--- src/rtl/fetch_unit.sv ---
// Instruction fetch stage: PC generation, credit-limited imem requests, and an
// in-order instruction buffer toward decode. Optional perf counters: FETCH_PERF_CNT_EN.
module fetch_unit #(
    parameter int               XLEN      = 32,
    parameter logic [XLEN-1:0]  RESET_PC  = 32'h0000_0000,
    parameter int               BUF_DEPTH = 2
) (
    input  logic             clk,
    input  logic             rst_n,
    input  logic             pc_en,
    input  logic             br_taken,
    input  logic [XLEN-1:0]  br_target,
    output logic             imem_req_valid,
    input  logic             imem_req_ready,
    output logic [XLEN-1:0]  imem_req_addr,
    input  logic             imem_rsp_valid,
    input  logic [XLEN-1:0]  imem_rsp_data,
    output logic             id_valid,
    input  logic             id_ready,
    output logic [XLEN-1:0]  id_inst,
    output logic [XLEN-1:0]  id_pc
`ifdef FETCH_PERF_CNT_EN
    ,
    output logic [31:0]      perf_fetched,
    output logic [31:0]      perf_flushed
`endif
);
    localparam int AW = $clog2(BUF_DEPTH);
    localparam int CW = AW + 1;

    typedef enum logic [1:0] {BOOT, RUN, HOLD} state_t;

    state_t          state_reg;
    logic [XLEN-1:0] pc_reg;
    logic [CW-1:0]   outstanding_reg;
    logic [CW-1:0]   drop_reg;
    logic [CW-1:0]   count_reg;
    logic [AW-1:0]   rd_ptr_reg, wr_ptr_reg;
    logic [AW-1:0]   fq_rd_reg, fq_wr_reg;
    logic            req_hold_reg;

    logic [XLEN-1:0] inst_mem [BUF_DEPTH];
    logic [XLEN-1:0] pcb_mem  [BUF_DEPTH];
    logic [XLEN-1:0] fq_mem   [BUF_DEPTH];

    logic            pop, push, rsp_fire, req_fire, credit, drop_now;
    logic [CW-1:0]   occ_after;
    logic [CW:0]     credit_sum;

    assign id_valid   = (count_reg != '0);
    assign pop        = id_valid && id_ready;
    assign rsp_fire   = imem_rsp_valid && (outstanding_reg != '0);
    assign drop_now   = (drop_reg != '0);
    assign push       = rsp_fire && !drop_now && !br_taken;
    // A slot freed by this cycle's pop can be re-credited: its response lands next cycle at the earliest.
    assign occ_after  = count_reg - CW'(pop);
    assign credit_sum = {1'b0, outstanding_reg} + {1'b0, occ_after};
    assign credit     = credit_sum < (CW+1)'(BUF_DEPTH);

    // An un-accepted request keeps its credit so valid/addr stay stable until taken.
    assign imem_req_valid = !br_taken && !drop_now &&
                            (req_hold_reg || (state_reg == RUN && credit));
    assign imem_req_addr  = pc_reg;
    assign req_fire       = imem_req_valid && imem_req_ready;

    assign id_inst = id_valid ? inst_mem[rd_ptr_reg] : '0;
    assign id_pc   = id_valid ? pcb_mem[rd_ptr_reg]  : '0;

    always_ff @(posedge clk or negedge rst_n) begin
        if (!rst_n) begin
            state_reg <= BOOT;
        end else begin
            case (state_reg)
                BOOT:    state_reg <= RUN;
                RUN:     if (!pc_en) state_reg <= HOLD;
                HOLD:    if (pc_en)  state_reg <= RUN;
                default: state_reg <= BOOT;
            endcase
        end
    end

    always_ff @(posedge clk or negedge rst_n) begin
        if (!rst_n) begin
            pc_reg          <= RESET_PC;
            outstanding_reg <= '0;
            drop_reg        <= '0;
            count_reg       <= '0;
            rd_ptr_reg      <= '0;
            wr_ptr_reg      <= '0;
            fq_rd_reg       <= '0;
            fq_wr_reg       <= '0;
            req_hold_reg    <= 1'b0;
        end else if (br_taken) begin
            // Every in-flight response is now stale, including one arriving this cycle.
            pc_reg          <= {br_target[XLEN-1:2], 2'b00};
            outstanding_reg <= outstanding_reg - CW'(rsp_fire);
            drop_reg        <= outstanding_reg - CW'(rsp_fire);
            count_reg       <= '0;
            rd_ptr_reg      <= '0;
            wr_ptr_reg      <= '0;
            fq_rd_reg       <= '0;
            fq_wr_reg       <= '0;
            req_hold_reg    <= 1'b0;
        end else begin
            if (req_fire) begin
                pc_reg    <= pc_reg + XLEN'(4);
                fq_wr_reg <= fq_wr_reg + AW'(1);
            end
            outstanding_reg <= outstanding_reg + CW'(req_fire) - CW'(rsp_fire);
            if (rsp_fire && drop_now) drop_reg <= drop_reg - CW'(1);
            if (push) begin
                wr_ptr_reg <= wr_ptr_reg + AW'(1);
                fq_rd_reg  <= fq_rd_reg + AW'(1);
            end
            if (pop) rd_ptr_reg <= rd_ptr_reg + AW'(1);
            count_reg    <= count_reg + CW'(push) - CW'(pop);
            req_hold_reg <= imem_req_valid && !imem_req_ready;
        end
    end

    always_ff @(posedge clk) begin
        if (req_fire) fq_mem[fq_wr_reg] <= pc_reg;
        if (push) begin
            inst_mem[wr_ptr_reg] <= imem_rsp_data;
            pcb_mem[wr_ptr_reg]  <= fq_mem[fq_rd_reg];
        end
    end

`ifdef FETCH_PERF_CNT_EN
    logic [CW:0] flush_cnt;
    always_comb begin
        flush_cnt = '0;
        if (br_taken)
            flush_cnt = {1'b0, occ_after} + (CW+1)'(rsp_fire);
        else if (rsp_fire && drop_now)
            flush_cnt = (CW+1)'(1);
    end

    always_ff @(posedge clk or negedge rst_n) begin
        if (!rst_n) begin
            perf_fetched <= '0;
            perf_flushed <= '0;
        end else begin
            perf_fetched <= perf_fetched + 32'(pop);
            perf_flushed <= perf_flushed + 32'(flush_cnt);
        end
    end
`endif

    a_rsp_needs_outstanding: assert property (
        @(posedge clk) disable iff (!rst_n) imem_rsp_valid |-> (outstanding_reg != '0));

endmodule

--- config.mk ---
export PLATFORM = asap7
export DESIGN_NAME = fetch_unit
export DESIGN_NICKNAME = d
export VERILOG_FILES = /design/src/rtl/fetch_unit.sv
export SDC_FILE = /design/constraint.sdc
export NUM_CORES = 1
export LEC_CHECK = 0
export BUFFER_PORTS_ARGS = -buffer_cell BUFx2_ASAP7_75t_R
export CAP_MARGIN = 20
export CELL_PAD_IN_SITES_DETAIL_PLACEMENT = 1
export CELL_PAD_IN_SITES_GLOBAL_PLACEMENT = 2
export CORE_AREA = 1 1 24.2 24.4
export CORNER = BC
export CTS_BUF_LIST = BUFx4_ASAP7_75t_R
export CTS_CLUSTER_DIAMETER = 25
export CTS_CLUSTER_SIZE = 28
export DETAILED_ROUTE_END_ITERATION = 12
export DIE_AREA = 0 0 25.2 25.4
export GPL_ROUTABILITY_DRIVEN = 0
export PLACE_DENSITY_LB_ADDON = 0.25
export SYNTH_ARGS = -nofsm -noshare
export SYNTH_HDL_FRONTEND = slang
export SYNTH_SLANG_ARGS = --single-unit
--- constraint.sdc ---
# times in ps, capacitances in fF
create_clock -name clk -period 660 [get_ports clk]
set_input_delay 132 -clock clk [delete_from_list [all_inputs] [get_ports clk]]
set_output_delay 132 -clock clk [all_outputs]
set_load 2 [all_outputs]
==> results by group, run 1 <==
Route
  – Via density: 6.88
  – DR iter-0 viols: 208
  – Remaining DRCs: 0
  – Routed wire length: 3570 um
  – Post-route ant nets: 0
  – M3 wire len: 1520 um
  – DR vias: 10500
  – Wire length on M2: 1720 um
  – WL M4: 260 um
  – First-pass DRT Iterations: 4
  – Post-DR wirelength/cell: 2.34 um

Pwr
  – Max IR drop VDD: 0.00210 V
  – PD cells: 11800 nW/um^2
  – Leakage: 98.5 nW

Synthesis
  – Ys Warns: 1
  – Yosys cell types: 48
  – #FFs+latches synth: 227
  – Area of the mapped netlist: 159 sq um
  – Ys flop type: DFFHQNx1
  – Yosys top cell area share: 33.8%
  – Sequential share of the synthesized area: 44.0%
  – Top cell type by total area after synthesis: DFFHQNx1
  – Syn Area/Cell: 0.130 sq um
  – Post-Synthesis Cells: 1219
  – Area contributors post-synth: DFFHQNx1 34%, DFFASRHQNx1 10%, AO21x1 8.3%
  – Async S/R FF share, synth: 18.9%

Critical path
  – Required @ worst endpoint: 528 ps
  – FF-to-FF setup slack: 333 ps
  – CP Capture Type: output port
  – CP startpoint kind: input pin
  – Crit-path max FO: 36
  – WS Path Type: input pin to output port
  – CP arrival: 332 ps

Cells and area
  – Area of the multi-input gates: 74.4 sq um
  – Share of layout cells above drive strength 1: 28.3%
  – Fillers: 3025
  – Largest Register: inst_mem
  – Diode count: 0
  – Area Growth Syn to Fin: 8.52%
  – Largest regs: inst_mem (64), fq_mem (60), pcb_mem (60)
  – Sequential cell area: 70.0 sq um
  – Final Cell Area: 172 sq um
  – Nets: 1419
  – Fin util: 32.1%
  – Largest register FFs: 64

CTS
  – Clock slew at reported path FFs: 35 ps
  – Clk root buf: BUFx4
  – H-tree lvl count: 1
  – Cts hold-fix bufs: 0
  – Worst-Skew Late Latency: 76 ps
  – Sink Count: 227
  – CTS tree: done
  – Post_cts resized: 0
  – Setup bufs post-CTS: 0
  – Num CTS Buffers: 12
  – Clock Path Buffers: 3

Global routing
  – Total track usage: 6.57%
  – First-pass GRT wire length: 5490 um
  – GR Overflow Total: 0
  – Number of global-route vias before repair: 9822
  – Pin count of the biggest net entering global routing: 125

Timing
  – Tcrit/Tclk final: 70.3%
  – Fmax: 2160 MHz
  – # setup viols final: 0
  – Setup TNS: 0 ps
  – Slew @ Worst Pin: 285 ps
  – Hold Vio Cnt, Final: 0
  – Clock skew: 8.88 ps
  – Slew HR: 11.1%
  – Pins Over Slew Limit: 0
  – Fin worst setup slack: 196 ps
  – Tmin final: 464 ps
  – Fin Hold WS: 38.1 ps
  – RSZ-0062 raised after global routing: false

Floorplan
  – Height of the die: 25.4 um
  – Core Region: 538 sq um
  – I/O pin count: 169
  – Chip Width: 25.2 um
  – Die area: 640 sq um
  – Core Rows: 86
  – Initial Utilization: 29.5%

Placement
  – Placed Area: 170 sq um
  – Port Buffers: 162
  – Place WS: 177 ps
  – Post-DP HPWL: 2370 um

Worst hold path
  – Worst Hold Class: flip-flop to flip-flop

Outcome
  – Status: completed

Flow run
  – Max Cap Violations: 0
[worst max-delay path, cell delays in order]
cell,delay (ps)
BUFx2,44
INVx1,73
AND3x1,36
AND2x2,20
BUFx2,15
[per-stage QoR]
step / total power, W / instances
6_report: 0.00203 / 1524
5_1_grt: 0.00212 / 1524
4_1_cts: 0.00205 / 1524
3_5_place_dp: 0.00182 / 1506
3_3_place_gp: 0.00181 / 1506
2_1_floorplan: 0.00171 / 1264
[cell usage in the layout, fill, tap and decap left out, types with 33 or more instances in the layout]
master         n
AND3x1        33
AO21x1       151
BUFx2        162
DFFASRHQNx1   43
DFFHQNx1     184
INVx1        139
NAND2x1      131
NOR2x1       139
OA211x2       66
OA21x2        69
TIEHIx1       43
[cell usage after synthesis, types with 2 or more instances]
cell type and count:
BUFx4f 3, OAI21x1 8, NAND2x1 131, AND3x1 33
OR4x1 9, AOI21x1 32, INVx1 139, DFFASRHQNx1 43
BUFx2 73, AND2x4 2, AND2x2 16, OR2x2 9
OR5x1 6, OR4x2 2, AO21x1 151, OA21x2 69
OR3x2 2, AND5x2 2, AO32x1 6, XNOR2x2 5
BUFx6f 6, OR3x1 14, AOI211x1 4, NOR2x1 139
OAI22x1 3, AO31x2 6, AND4x1 7, OA211x2 66
AO222x2 3, DFFHQNx1 184, AO221x1 7, BUFx3 19
OA221x2 2, AO22x1 4
[power by group]
| part | switching [W] | leakage [nW] | total, W | internal [W] |
|---|---|---|---|---|
| Clock | 0.000171 | 1.63 | 0.000240 | 0.0000686 |
| Sequential | 0.000186 | 31.2 | 0.00107 | 0.000885 |
| Combinational | 0.000325 | 65.7 | 0.000722 | 0.000397 |
[cells by family after synthesis]
group                    Yosys count  share of synthesized area (%)
XOR/XNOR                           7                          0.715
buffers and inverters            241                           9.15
AO/OA/AOI/OAI                    364                           24.4
adder cells (fa/ha/maj)            1                         0.0826
AND/OR/NAND/NOR                  377                           21.5
other                              2                         0.0550
flip-flops                       227                           44.0
[routing by layer]
layer | track usage, % | up-vias | share of wire (%)
M6 | 0 | 0 | 0
M7 | 0 | - | 0
M1 | - | 4233 | -
M2 | 16.9 | 5832 | 48
M3 | 11.9 | 345 | 43
M4 | 2.24 | 72 | 7.3
M5 | 1.03 | 0 | 1.9
[layout make-up]
| type | instances | share of cell area (%) |
|---|---|---|
| clock buffer | 17 | 1.01 |
| clock inverter | 1 | 0.321 |
| inverter | 139 | 3.52 |
| multi-input combinational | 749 | 43.1 |
| sequential | 227 | 40.6 |
| tap | 172 | 2.91 |
| tie | 47 | 1.19 |
| timing repair buffer | 172 | 7.39 |
[final timing paths]
check                             start                end  depth (start not counted)
max                            br_taken     imem_req_valid                          5
min                        fq_mem[0][2]       fq_mem[0][2]                          1
max reg2reg                   fq_wr_reg      fq_mem[1][22]                          4
min reg2reg                fq_mem[0][2]       fq_mem[0][2]                          1
max in group asynchronous         rst_n       req_hold_reg                          1
min in group asynchronous         rst_n  imem_req_addr[26]                          1
No activity file was read; power rests on OpenSTA's default activity.
==> inputs of run 2 (changes only) <==
Clock period 660 ps to 440 ps, I/O delays scaled along.
==> run 2 against run 1 <==
Final cell count grew 0.59%. Die area is the same. Worst setup slack worse by 130 ps. Highest routed layer unchanged. Register-to-register slack got worse by 190 ps. Total power grew 49%.
==> results by group, run 2 (synthesized netlist as in run 1, its figures left out) <==
Critical path
  – Crit-path max FO: 63
  – CP startpoint kind: flip-flop
  – Required @ worst endpoint: 352 ps
  – FF-to-FF setup slack: 142 ps
  – WS Path Type: flip-flop to output port
  – CP Capture Type: output port
  – CP arrival: 285 ps

Placement
  – Post-DP HPWL: 2420 um
  – Place WS: 111 ps
  – Port Buffers: 162

Cells and area
  – Nets: 1429
  – Area Growth Syn to Fin: 9.15%
  – Largest Register: inst_mem
  – Largest regs: inst_mem (64), fq_mem (60), pcb_mem (60)
  – Fillers: 3020
  – Commonest cells after routing, fill and taps aside: 184 x DFFHQNx1, 162 x BUFx2, 151 x AO21x1
  – Largest register FFs: 64
  – Diode count: 0
  – Most common cell after layout, fill and taps aside: DFFHQNx1
  – Share of layout cells above drive strength 1: 28.7%

Floorplan
  – Core Rows: 86
  – Height of the die: 25.4 um
  – Core Region: 538 sq um
  – Die area: 640 sq um
  – Chip Width: 25.2 um
  – Initial Utilization: 29.5%
  – I/O pin count: 169

Timing
  – Hold Vio Cnt, Final: 0
  – Tcrit/Tclk final: 84.7%
  – Slew @ Worst Pin: 162 ps
  – Clock skew: 10.2 ps
  – Fmax: 2680 MHz
  – # setup viols final: 0
  – Slew HR: 49.4%
  – Setup TNS: 0 ps
  – Pins Over Slew Limit: 0
  – RSZ-0062 raised after global routing: false
  – Tmin final: 373 ps
  – Fin worst setup slack: 67.1 ps

CTS
  – Sink Count: 227
  – Cts hold-fix bufs: 0
  – CTS tree: done
  – Num CTS Buffers: 12
  – Clock Path Buffers: 3
  – Clk root buf: BUFx4
  – Clock slew at reported path FFs: 41 ps
  – Worst-Skew Late Latency: 76 ps
  – Setup bufs post-CTS: 0
  – H-tree lvl count: 1
  – Post_cts resized: 0

Flow run
  – Max Cap Violations: 0

Global routing
  – Total track usage: 6.53%
  – GR Overflow Total: 0
  – First-pass GRT wire length: 5450 um
  – Number of global-route vias before repair: 9931
  – Pin count of the biggest net entering global routing: 64

Route
  – Remaining DRCs: 0
  – DR vias: 10400
  – First-pass DRT Iterations: 4
  – Via density: 6.80
  – DR iter-0 viols: 214
  – Post-route ant nets: 0
  – Routed wire length: 3530 um
  – Post-DR wirelength/cell: 2.30 um

Pwr
  – PD cells: 17500 nW/um^2
  – Leakage: 100 nW
  – Max IR drop VDD: 0.00315 V

Outcome
  – Status: completed

Worst hold path
  – Worst Hold Class: input pin to flip-flop
[run 2: worst paths after layout]
path                               startpoint                 to  depth (start not counted)
max                              count_reg[0]        id_inst[28]                          4
min                                     pc_en       state_reg[1]                          2
max reg2reg                outstanding_reg[0]     pcb_mem[1][14]                          6
min reg2reg                     fq_mem[0][31]      fq_mem[0][31]                          1
max in group asynchronous               rst_n  imem_req_addr[10]                          1
min in group asynchronous               rst_n  imem_req_addr[22]                          1
[run 2: report_power, final]
group	leakage (nW)	switching [W]	internal, W
Clock	1.55	0.000255	0.0000975
Sequential	31.2	0.000269	0.00133
Combinational	67.3	0.000498	0.000592
Total	100	0.00102	0.00202
[run 2: worst max-delay path, cell delays in order, from the launching register on]
cell and delay, ps:
DFFASRHQNx1 66, NAND2x1 12, BUFx3 38, OA211x2 53, BUFx2 17
[run 2: area by class of cell]
| class | instances | area (sq um) | area share [%] |
|---|---|---|---|
| multi-input combinational | 749 | 74.4 | 42.9 |
| sequential | 227 | 70.0 | 40.3 |
| timing repair buffer | 182 | 13.9 | 7.98 |
| inverter | 139 | 6.08 | 3.50 |
| tap | 172 | 5.02 | 2.89 |
| tie | 47 | 2.06 | 1.18 |
| clock buffer | 16 | 1.63 | 0.941 |
| clock inverter | 1 | 0.554 | 0.319 |
[run 2: routing by layer]
layer  routed length, um  vias to the layer above  global-route usage (%)  share of wire [%]
M7                     0                        -                       0                  0
M6                     0                        0                       0                  0
M5                    77                        0                    1.03                2.2
M4                   221                       70                    1.94                6.3
M3                  1540                      347                    12.2                 44
M2                  1680                     5758                    16.7                 48
M1                     -                     4251                       -                  -
[run 2: per-stage QoR]
step	utilization, %	hold slack, ps	cell area [sq um]	cells	total power [W]
after CTS	32.3	13.9	174	1533	0.00307
final	32.3	18.0	174	1533	0.00304
after floorplan	-	35.5	161	1264	0.00257
after detailed placement	31.8	36.9	171	1516	0.00273
after global placement	31.8	36.5	171	1516	0.00272
after global routing	32.3	11.7	174	1533	0.00317
==> inputs of run 3 (changes only) <==
Clock period 440 ps to 380 ps, I/O delays scaled along.
==> run 3 against run 2 <==
Clock power increased by 11%. Register-to-register slack got worse by 38 ps. Sequential cell count unchanged. Critical path type unchanged. Final cell count unchanged. Sequential share of layout area about the same. Via count increased by 0.95%. Worst setup slack got worse by 37 ps. Critical endpoint is now id_inst[10].
==> results by group, run 3 (synthesized netlist as in run 1, its figures left out) <==
Worst hold path
  – Worst hold start: br_target[14]
  – Worst Hold Class: input pin to flip-flop

Floorplan
  – Core Region: 538 sq um
  – Chip Width: 25.2 um
  – Die area: 640 sq um
  – Core Rows: 86
  – Height of the die: 25.4 um
  – I/O pin count: 169
  – Initial Utilization: 29.5%

Placement
  – Port Buffers: 162
  – Post-DP HPWL: 2460 um
  – Place WS: 85.2 ps

Global routing
  – Total track usage: 6.62%
  – GR Overflow Total: 0
  – Number of global-route vias before repair: 9973
  – First-pass GRT wire length: 5490 um
  – Pin count of the biggest net entering global routing: 65

Cells and area
  – Commonest cells after routing, fill and taps aside: 184 x DFFHQNx1, 162 x BUFx2, 151 x AO21x1
  – Diode count: 0
  – Largest regs: inst_mem (64), fq_mem (60), pcb_mem (60)
  – Share of layout cells above drive strength 1: 28.8%
  – Largest register FFs: 64
  – Nets: 1431
  – Most common cell after layout, fill and taps aside: DFFHQNx1
  – Largest Register: inst_mem
  – Area Growth Syn to Fin: 9.28%
  – Fillers: 2978

Critical path
  – CP arrival: 274 ps
  – Reg-to-reg endpoint: inst_mem[0][25]
  – Reg2reg path depth: 6
  – Worst R2R Start: outstanding_reg[0]
  – Critical Path Source: count_reg[0]
  – Required @ worst endpoint: 304 ps
  – CP endpoint: id_inst[10]
  – CP startpoint kind: flip-flop
  – WS Path Type: flip-flop to output port
  – Crit-path max FO: 23
  – FF-to-FF setup slack: 104 ps
  – CP Capture Type: output port

CTS
  – CTS tree: done
  – Worst-Skew Late Latency: 76 ps
  – H-tree lvl count: 1
  – Clock slew at reported path FFs: 39 ps
  – Num CTS Buffers: 12
  – Cts hold-fix bufs: 0
  – Setup bufs post-CTS: 0
  – Clk root buf: BUFx4
  – Sink Count: 227
  – Post_cts resized: 1
  – Clock Path Buffers: 3

Route
  – DR iter-0 viols: 179
  – Post-route ant nets: 0
  – Post-DR wirelength/cell: 2.33 um
  – First-pass DRT Iterations: 4
  – Routed wire length: 3570 um
  – DR vias: 10500
  – Via density: 6.87
  – Remaining DRCs: 0

Timing
  – RSZ-0062 raised after global routing: false
  – Tmin final: 350 ps
  – Tcrit/Tclk final: 92.1%
  – Setup TNS: 0 ps
  – # setup viols final: 0
  – Fin worst setup slack: 30.0 ps
  – Slew HR: 51.0%
  – Pins Over Slew Limit: 0
  – Fmax: 2860 MHz
  – Hold Vio Cnt, Final: 0
  – Clock skew: 9.95 ps
  – Fin Hold WS: 8.16 ps
  – Slew @ Worst Pin: 157 ps

Pwr
  – Max IR drop VDD: 0.00320 V
  – PD cells: 20200 nW/um^2
  – Leakage: 100 nW

Outcome
  – Status: completed

Flow run
  – Max Cap Violations: 0
==> run 3: cell count changes in the layout (fill, tap and decap cells not counted) <==
cell / before / now
BUFx6f: 5 / 8
BUFx4: 16 / 14
NAND2x1: 131 / 130
NAND2x2: 0 / 1
BUFx3: 15 / 14
==> run 3: area by class of cell <==
cell class              instances  area, sq um  area share (%)
multi-input cells             749         74.4            42.8
flip-flops and latches        227         70.0            40.3
repair buffers                184         14.2            8.18
inverters                     139         6.08            3.50
well taps                     172         5.02            2.89
tie cells                      47         2.06            1.18
clock buffers                  14         1.43           0.823
clock inverters                 1        0.554           0.319
==> run 3: worst min-delay path by stage <==
stage                         to  slack [ps]  cells past startpoint
3_3_place_gp        fq_mem[0][2]          36                      1
6_report       imem_req_addr[14]           8                      2
5_1_grt             state_reg[1]           2                      2
4_1_cts             state_reg[1]           4                      2
2_1_floorplan       fq_mem[0][2]          36                      1
3_5_place_dp       fq_mem[0][29]          37                      1
==> run 3: metrics by stage <==
stage	cells	utilization (%)	total power [W]	cell area, sq um
5_1_grt	1533	32.3	0.00365	174
3_3_place_gp	1518	31.9	0.00315	172
6_report	1533	32.3	0.00350	174
4_1_cts	1533	32.3	0.00354	174
2_1_floorplan	1264	-	0.00298	161
3_5_place_dp	1518	31.9	0.00316	172
==> run 3: where the power goes <==
part	internal [W]	switching, W
clock	0.000100	0.000291
sequential	0.00154	0.000315
combinational	0.000686	0.000576
==> run 3: routing by layer <==
metal | GRT usage (%) | wire (um)
M4 | 1.85 | 227
M6 | 0 | 0
M2 | 16.8 | 1690
M7 | 0 | 0
M3 | 12.5 | 1580
M5 | 1.07 | 83
==> run 3: critical path, stage by stage, from the launching register on <==
cell and delay [ps]:
DFFASRHQNx1 69, NAND2x2 40, BUFx3 35, OA211x2 26
BUFx2 16
